$ cat config.mk
export PLATFORM = asap7
export DESIGN_NAME = mem_arbiter
export DESIGN_NICKNAME = d
export VERILOG_FILES = /design/src/rtl/mem_arbiter_pkg.sv /design/src/rtl/mem_arbiter_register.sv /design/src/rtl/mem_arbiter.sv
export SDC_FILE = /design/constraint.sdc
export NUM_CORES = 1
export LEC_CHECK = 0
export BUFFER_PORTS_ARGS = -buffer_cell BUFx2_ASAP7_75t_R
export CAP_MARGIN = 10
export CORE_AREA = 1 1 35.4 35.6
export CORNER = TC
export CTS_BUF_LIST = BUFx16f_ASAP7_75t_R
export DETAILED_ROUTE_END_ITERATION = 6
export DIE_AREA = 0 0 36.4 36.6
export SLEW_MARGIN = 20
export SYNTH_ARGS = -nofsm -noshare
export SYNTH_HDL_FRONTEND = slang
export SYNTH_SLANG_ARGS = --single-unit
$ cat constraint.sdc
# times in ps, capacitances in fF
create_clock -name clk -period 230 [get_ports clk]
set_clock_uncertainty 10 [all_clocks]
set_input_delay 23 -clock clk [delete_from_list [all_inputs] [get_ports clk]]
set_output_delay 23 -clock clk [all_outputs]
set_load 3 [all_outputs]
$ cat src/rtl/mem_arbiter_pkg.sv
// Shared types and constants for the instruction/data cache memory arbiter.
package mem_arbiter_pkg;

    localparam int CACHE_LINE_WIDTH = 256;
    localparam int ADDR_WIDTH       = 16;
    localparam int LINE_OFFSET      = 4;   // 16 words per line
    localparam int LINE_ADDR_WIDTH  = ADDR_WIDTH - LINE_OFFSET;

    typedef enum logic [1:0] {
        IDLE    = 2'd0,
        ACCESS  = 2'd1,
        RESPOND = 2'd2
    } state_e;

    typedef enum logic {
        REQ_IC = 1'b0,
        REQ_DC = 1'b1
    } req_id_e;

    // Everything captured at grant time; held stable for the whole access.
    typedef struct packed {
        req_id_e                     id;
        logic                        we;
        logic [LINE_ADDR_WIDTH-1:0]  addr;
        logic [CACHE_LINE_WIDTH-1:0] wdata;
    } grant_t;

    // Round-robin pick: on a tie the requester not served last wins.
    function automatic req_id_e pick_requester(input logic ic, input logic dc,
                                               input req_id_e last);
        if (ic && dc) return (last == REQ_DC) ? REQ_IC : REQ_DC;
        else if (ic)  return REQ_IC;
        else          return REQ_DC;
    endfunction

endpackage

$ cat src/rtl/mem_arbiter_register.sv
// Generic enabled register with asynchronous active-low clear.
module register #(
    parameter int WIDTH = 1
) (
    input  logic             clk,
    input  logic             reset,
    input  logic             en,
    input  logic [WIDTH-1:0] d,
    output logic [WIDTH-1:0] q
);

    // Load d when enabled; clear immediately on reset.
    always_ff @(posedge clk or negedge reset) begin
        if (!reset)  q <= '0;
        else if (en) q <= d;
    end

endmodule

$ cat src/rtl/mem_arbiter.sv
// Arbitrates I-cache and D-cache line transactions onto one memory port.
module mem_arbiter
    import mem_arbiter_pkg::*;
(
    input  logic                        clk,
    input  logic                        reset,
    input  logic                        icPetition,
    input  logic [ADDR_WIDTH-1:0]       icAddr,
    input  logic                        dcPetition,
    input  logic [ADDR_WIDTH-1:0]       dcAddr,
    input  logic                        dcWrite,
    input  logic [CACHE_LINE_WIDTH-1:0] dcWriteData,
    output logic                        icServiceReady,
    output logic                        dcServiceReady,
    output logic [CACHE_LINE_WIDTH-1:0] lineData,
    output logic                        memReq,
    output logic                        memWe,
    output logic [LINE_ADDR_WIDTH-1:0]  memAddr,
    output logic [CACHE_LINE_WIDTH-1:0] memWriteData,
    input  logic                        memAck,
    input  logic [CACHE_LINE_WIDTH-1:0] memReadData
);

    state_e  state_q, state_d;
    req_id_e last_grant_q, last_grant_d;

    grant_t  grant_d, grant_q;
    logic    grant_en;
    logic    line_en;
    logic [CACHE_LINE_WIDTH-1:0] line_q;

    // Word-offset bits never reach memory; transfers are whole lines.
    logic unused_offset;
    assign unused_offset = ^{icAddr[LINE_OFFSET-1:0], dcAddr[LINE_OFFSET-1:0]};

    // Candidate grant built from the current petitions; only loaded in IDLE.
    always_comb begin
        grant_d       = '0;
        grant_d.id    = pick_requester(icPetition, dcPetition, last_grant_q);
        grant_d.addr  = (grant_d.id == REQ_IC) ? icAddr[ADDR_WIDTH-1:LINE_OFFSET]
                                               : dcAddr[ADDR_WIDTH-1:LINE_OFFSET];
        grant_d.we    = (grant_d.id == REQ_DC) && dcWrite;
        grant_d.wdata = dcWriteData;
    end

    // State and round-robin history registers.
    always_ff @(posedge clk or negedge reset) begin
        if (!reset) begin
            state_q      <= IDLE;
            last_grant_q <= REQ_DC;
        end else begin
            state_q      <= state_d;
            last_grant_q <= last_grant_d;
        end
    end

    // Next-state logic and latch enables for grant and line buffers.
    always_comb begin
        state_d      = state_q;
        last_grant_d = last_grant_q;
        grant_en     = 1'b0;
        line_en      = 1'b0;
        case (state_q)
            IDLE: begin
                if (icPetition || dcPetition) begin
                    grant_en = 1'b1;
                    state_d  = ACCESS;
                end
            end
            ACCESS: begin
                if (memAck) begin
                    // A write-back leaves the previously returned line intact.
                    line_en = !grant_q.we;
                    state_d = RESPOND;
                end
            end
            RESPOND: begin
                last_grant_d = grant_q.id;
                state_d      = IDLE;
            end
            default: state_d = IDLE;
        endcase
    end

    register #(.WIDTH($bits(grant_t))) u_grant_reg (
        .clk   (clk),
        .reset (reset),
        .en    (grant_en),
        .d     (grant_d),
        .q     (grant_q)
    );

    register #(.WIDTH(CACHE_LINE_WIDTH)) u_line_reg (
        .clk   (clk),
        .reset (reset),
        .en    (line_en),
        .d     (memReadData),
        .q     (line_q)
    );

    // Outputs decode state and registered grant only; reset clears state,
    // so memReq drops asynchronously with it.
    assign memReq         = (state_q == ACCESS);
    assign memWe          = memReq && grant_q.we;
    assign memAddr        = grant_q.addr;
    assign memWriteData   = grant_q.wdata;
    assign icServiceReady = (state_q == RESPOND) && (grant_q.id == REQ_IC);
    assign dcServiceReady = (state_q == RESPOND) && (grant_q.id == REQ_DC);
    assign lineData       = line_q;

endmodule
Word level (Yosys, flattened, before mapping)
Cells that the tools add are included.
{ "totals": {"reg_bits": 529, "elab_cells": 29, "out_inout_bits": 528} }
{ "classes": {"n_eq_ne": 4, "n_reduce_logical": 9, "n_mux": 11, "bitwise_logic": 1} }
{ "ops": {"columns": ["cell", "count"], "rows": [
  ["2-to-1 mux 12 bit", 1],
  ["2-to-1 mux 1 bit", 7],
  ["logical AND 1 bit", 5],
  ["2-to-1 mux 2 bit", 2],
  ["one-hot mux 2 bit (2 select lines)", 1],
  ["== test 2 x 1 -> 1 bit (second input constant)", 1],
  ["== test 2 bit (second input constant)", 1],
  ["zero test 2 bit", 1],
  ["inequality test 2 x 1 -> 1 bit (second input constant)", 1],
  ["inequality test 2 bit (second input constant)", 1],
  ["AND reduction 2 bit", 1],
  ["zero test 1 bit", 1],
  ["logical OR 1 bit", 1],
  ["inverter 1 bit", 1]
]} }

Depth between registers and ports, before layout
{ "depth": {"word_depth": 3, "ltp_mapped": 7} }

Hierarchy
A second synthesis with hierarchy kept.
{ "unflattened": {"cells_unflattened": 2273, "area_unflattened_um2": 339.218} }
{ "modules_own_cells": {"columns": ["mod", "cells_each", "area_per_inst_um2", "instances", "seq_area_each_um2"], "rows": [
  ["register (u_grant_reg)", 1141, 168.224, 1, 102.352],
  ["register (u_line_reg)", 1082, 165.206, 1, 97.044],
  ["mem_arbiter", 50, 5.788, 1, 1.137]
]} }

Worst setup path before layout
No wires, ideal clock.
{ "synth_timing": {"kind": "register -> register", "from": "register state_q[0]", "to": "register u_grant_reg.q[260]", "path_stages_with_launch": 6, "slack_ps": -17.4, "arrival_time_ps": 218.6, "required_time_ps": 201.2, "setup_time_ps": 18.8, "path_cell_list": "DFFASRHQNx1 OA211x2 BUFx6f BUFx3 OAI21x1 OA22x2"} }
{ "synth_via": {"elab_chain_cells": 2} }
{ "synth_lines": {"columns": ["item", "line_no", "rtl"], "rows": [
  ["start, declared", "mem_arbiter.sv:24", "state_e state_q, state_d;"],
  ["start signal, assigned", "mem_arbiter.sv:52", "state_q <= state_d;"],
  ["zero test 2 bit", "mem_arbiter.sv:63", "case (state_q)"],
  ["2-to-1 mux 1 bit", "mem_arbiter.sv:63", null],
  ["end signal, assigned", "mem_arbiter_register.sv:14", "if (!reset) q <= '0;"],
  ["end signal, assigned", "mem_arbiter_register.sv:15", "else if (en) q <= d;"],
  ["end, declared", "mem_arbiter_register.sv:9", "output logic [WIDTH-1:0] q"]
]} }
No other way between the ends.
A chain may end at the register's enable or synchronous reset.

Worst setup path after layout
{ "layout_timing": {"from": "register state_q[1]", "to": "register u_line_reg.q[46]"} }
{ "layout_via": {"elab_chain_cells": 2} }
{ "layout_lines": {"columns": ["item", "line_no"], "rows": [
  ["== test 2 x 1 -> 1 bit", "mem_arbiter.sv:63"],
  ["2-to-1 mux 1 bit", "mem_arbiter.sv:63"],
  ["end signal, assigned", "mem_arbiter_register.sv:14"],
  ["end signal, assigned", "mem_arbiter_register.sv:15"],
  ["end, declared", "mem_arbiter_register.sv:9"]
]} }
No other way between the ends.

==> impl_metrics.json <==
{
  "status": "finished, violations left",
  "violations": "setup timing",
  "final_util_pct": 51.9,
  "peakVddDrop_v": 0.00957,
  "holdPathStages": 5,
  "drcViolationCount": 0,
  "overflow": 0,
  "ant_nets": 0,
  "tns_ps": -28888,
  "grt_pass1_vias": 31200,
  "leakage_nw": 477,
  "m3_length_um": 7280,
  "worst_pin_slew_ps": 149,
  "post-place-ws_ps": -49.9,
  "p_int_mw": 9.98,
  "worstRegToRegCells": 5,
  "io_pins": 1078,
  "ys_seq_area_share_pct": 54.7,
  "fmax_ghz": 3.29,
  "required_ps": 288,
  "finalCritPeriodShare_pct": 132,
  "portBuffers": 1069,
  "power.clock.fraction_pct": 12.1,
  "stdcell_count": 5890,
  "track_usage_pct": 11.3,
  "hold_class": "in -> reg",
  "rows": 127,
  "die_x_um": 36.4,
  "power.total_mw": 16.5,
  "ctsRootBufferMaster": "BUFx16f",
  "first_pass_iters": 7,
  "grt_pass1_wl_um": 18700,
  "hold_viol": 0,
  "htreeDepth": 1,
  "sequentialPowerShare_pct": 30.1,
  "fin_area_um2": 611,
  "chipHeight_um": 36.6,
  "crit_path_max_fanout": 43,
  "drt-initial-drc-count": 969,
  "critical_path_arrival_ps": 362,
  "reg2reg_from": "state_q[1]",
  "clock_latency_ps": 89,
  "setup_viol": 539,
  "clk_pin_slew_worst_paths_ps": 18,
  "via_per_inst": 6.61,
  "rsz0062_at_grt": "true",
  "syn2layout_area_growth_pct": 66.6,
  "start_util_pct": 31.1,
  "layout-drive-gt1-share_pct": 57.4,
  "start_kind": "flip-flop",
  "cts_tree": "built",
  "drt-total-wl_um": 14700,
  "netlist_area_um2": 367,
  "wl_per_cell_um": 2.50,
  "die_area_um2": 1330,
  "dp_hpwl_um": 9290,
  "r2r-end": "u_line_reg.q[46]",
  "post_dp_cell_area_um2": 455,
  "fillers": 4968,
  "p_sw_share_pct": 39.5,
  "holdWs_ps": 4.07,
  "power_density_nw_per_um2": 27000,
  "antenna_cells": 0,
  "vias": 39000,
  "ys_ff_latch": 529,
  "clock_path_buffers": 3,
  "dp_cells": 4184,
  "yosys.cell_types.count": 23,
  "wl_m4_um": 2130,
  "drv_slew": 0,
  "cts_buffers": 30,
  "critical_path_class": "reg -> reg",
  "core_um2": 1180,
  "slew_headroom_pct": 53.5,
  "combinationalPowerShare_pct": 57.8,
  "min_to": "u_line_reg.q[223]",
  "yosysWarnings": 1,
  "syn_inst": 2624,
  "p_sw_mw": 6.51,
  "wl_m2_um": 4270,
  "worstSetupEndpointType": "flip-flop",
  "clkSinkCount": 529,
  "min_from": "memReadData[223]",
  "syn_avg_cell_area_um2": 0.140,
  "globalplace.congestion": 0.619,
  "grt_max_degree": 91,
  "max_cap_viol_count": 0,
  "fin_nets": 6099,
  "setup_slack_ps": -73.7,
  "worst-r2r-setup-slack_ps": -74,
  "period_minus_slack_ps": 304
}
[state kept, by name, indices dropped and copies added (netlist names)]
| register | count |
|---|---|
| state_q | 2 |
| u_grant_reg.q | 270 |
| last_grant_q | 1 |
| u_line_reg.q | 256 |
[how the worst max path moves through the flow]
stage,start,endpoint,cells past startpoint
5_1_grt,state_q[1],u_grant_reg.q[72],7
4_1_cts,state_q[1],icServiceReady,5
6_report,state_q[1],u_line_reg.q[46],5
3_3_place_gp,state_q[1],u_grant_reg.q[4],6
2_1_floorplan,state_q[1],u_grant_reg.q[269],6
3_5_place_dp,state_q[1],u_grant_reg.q[6],6
[cells in the final DEF, fill, tap and decap left out, types with 8 or more instances in the layout]
| cell | count |
|---|---|
| OAI21x1 | 13 |
| TIEHIx1 | 529 |
| INVx2 | 11 |
| BUFx2 | 2614 |
| BUFx16f | 44 |
| AND5x1 | 239 |
| INVx3 | 8 |
| OA21x2 | 12 |
| INVx1 | 527 |
| AND5x2 | 17 |
| AND2x2 | 206 |
| DFFASRHQNx1 | 529 |
| BUFx6f | 65 |
| OA22x2 | 12 |
| AND2x4 | 51 |
| BUFx3 | 47 |
| AO21x1 | 513 |
| BUFx10 | 10 |
| BUFx12f | 71 |
| NAND2x1 | 13 |
[synth_stat cells, drive strengths merged]
cell type | number | area (um2)
AND2 | 257 | 22.5
AND3 | 4 | 0.350
AND5 | 256 | 29.9
AO21 | 513 | 44.9
AOI21 | 2 | 0.233
BUF | 474 | 38.7
DFFASRHQN | 529 | 201
INV | 530 | 23.2
NAND2 | 15 | 1.31
NOR2 | 2 | 0.175
OA21 | 12 | 1.22
OA211 | 2 | 0.233
OA22 | 12 | 1.75
OAI21 | 13 | 1.52
OR3 | 1 | 0.0875
OR4 | 1 | 0.102
TIEHI | 1 | 0.0437
[cell families after synthesis]
group | after synthesis | synth area share (%)
buffers and inverters | 1004 | 16.9
flip-flops | 529 | 54.7
other | 1 | 0.0119
AO/OA/AOI/OAI | 554 | 13.6
AND/OR/NAND/NOR | 536 | 14.8
[per-layer routing]
metal | global-route usage [%] | share of wire [%] | vias to the layer above
M3 | 22.8 | 49 | 4152
M7 | 0.0455 | 0.041 | -
M5 | 5.04 | 7.1 | 12
M1 | - | - | 13600
M2 | 23.3 | 29 | 20300
M4 | 4.48 | 14 | 917
M6 | 0.0328 | 0.054 | 6
[power by group through the flow]
stage | combinational, mW | sequential (mW) | clock (mW)
CTS | 8.76 | 4.95 | 2.00
detailed placement | 7.71 | 5.01 | 0
floorplan | 6.02 | 4.97 | 0
global route | 9.80 | 5.02 | 2.07
finish | 9.53 | 4.97 | 2.00
global placement | 7.70 | 5.00 | 0
[cell type report]
cell class                 instances  area, um2  share of cell area, %
timing repair buffer            2839        232                   38.1
sequential                       529        201                   32.8
multi-input combinational       1090        110                   18.1
inverter                         530       23.3                   3.82
tie                              529       23.1                   3.79
clock buffer                      31       9.94                   1.63
tap                              318       9.27                   1.52
clock inverter                    24       1.75                  0.286
[critical path, stage by stage (launching register included)]
cell and delay (ps):
DFFASRHQNx1 64, BUFx3 32, BUFx3 24, BUFx5 34, AND5x1 60, AO21x1 20
[what timing repair did]
action / in CTS / in global routing
setup endpoints to repair: 869 / 726
cloned: 37 / 26
endpoints found under the hold margin: 775 / 513
pin swaps: 8 / 13
setup buffers: 29 / 18
gates resized for setup: 164 / 132
hold buffers: 863 / 688
(Power assumes the default switching activity.)
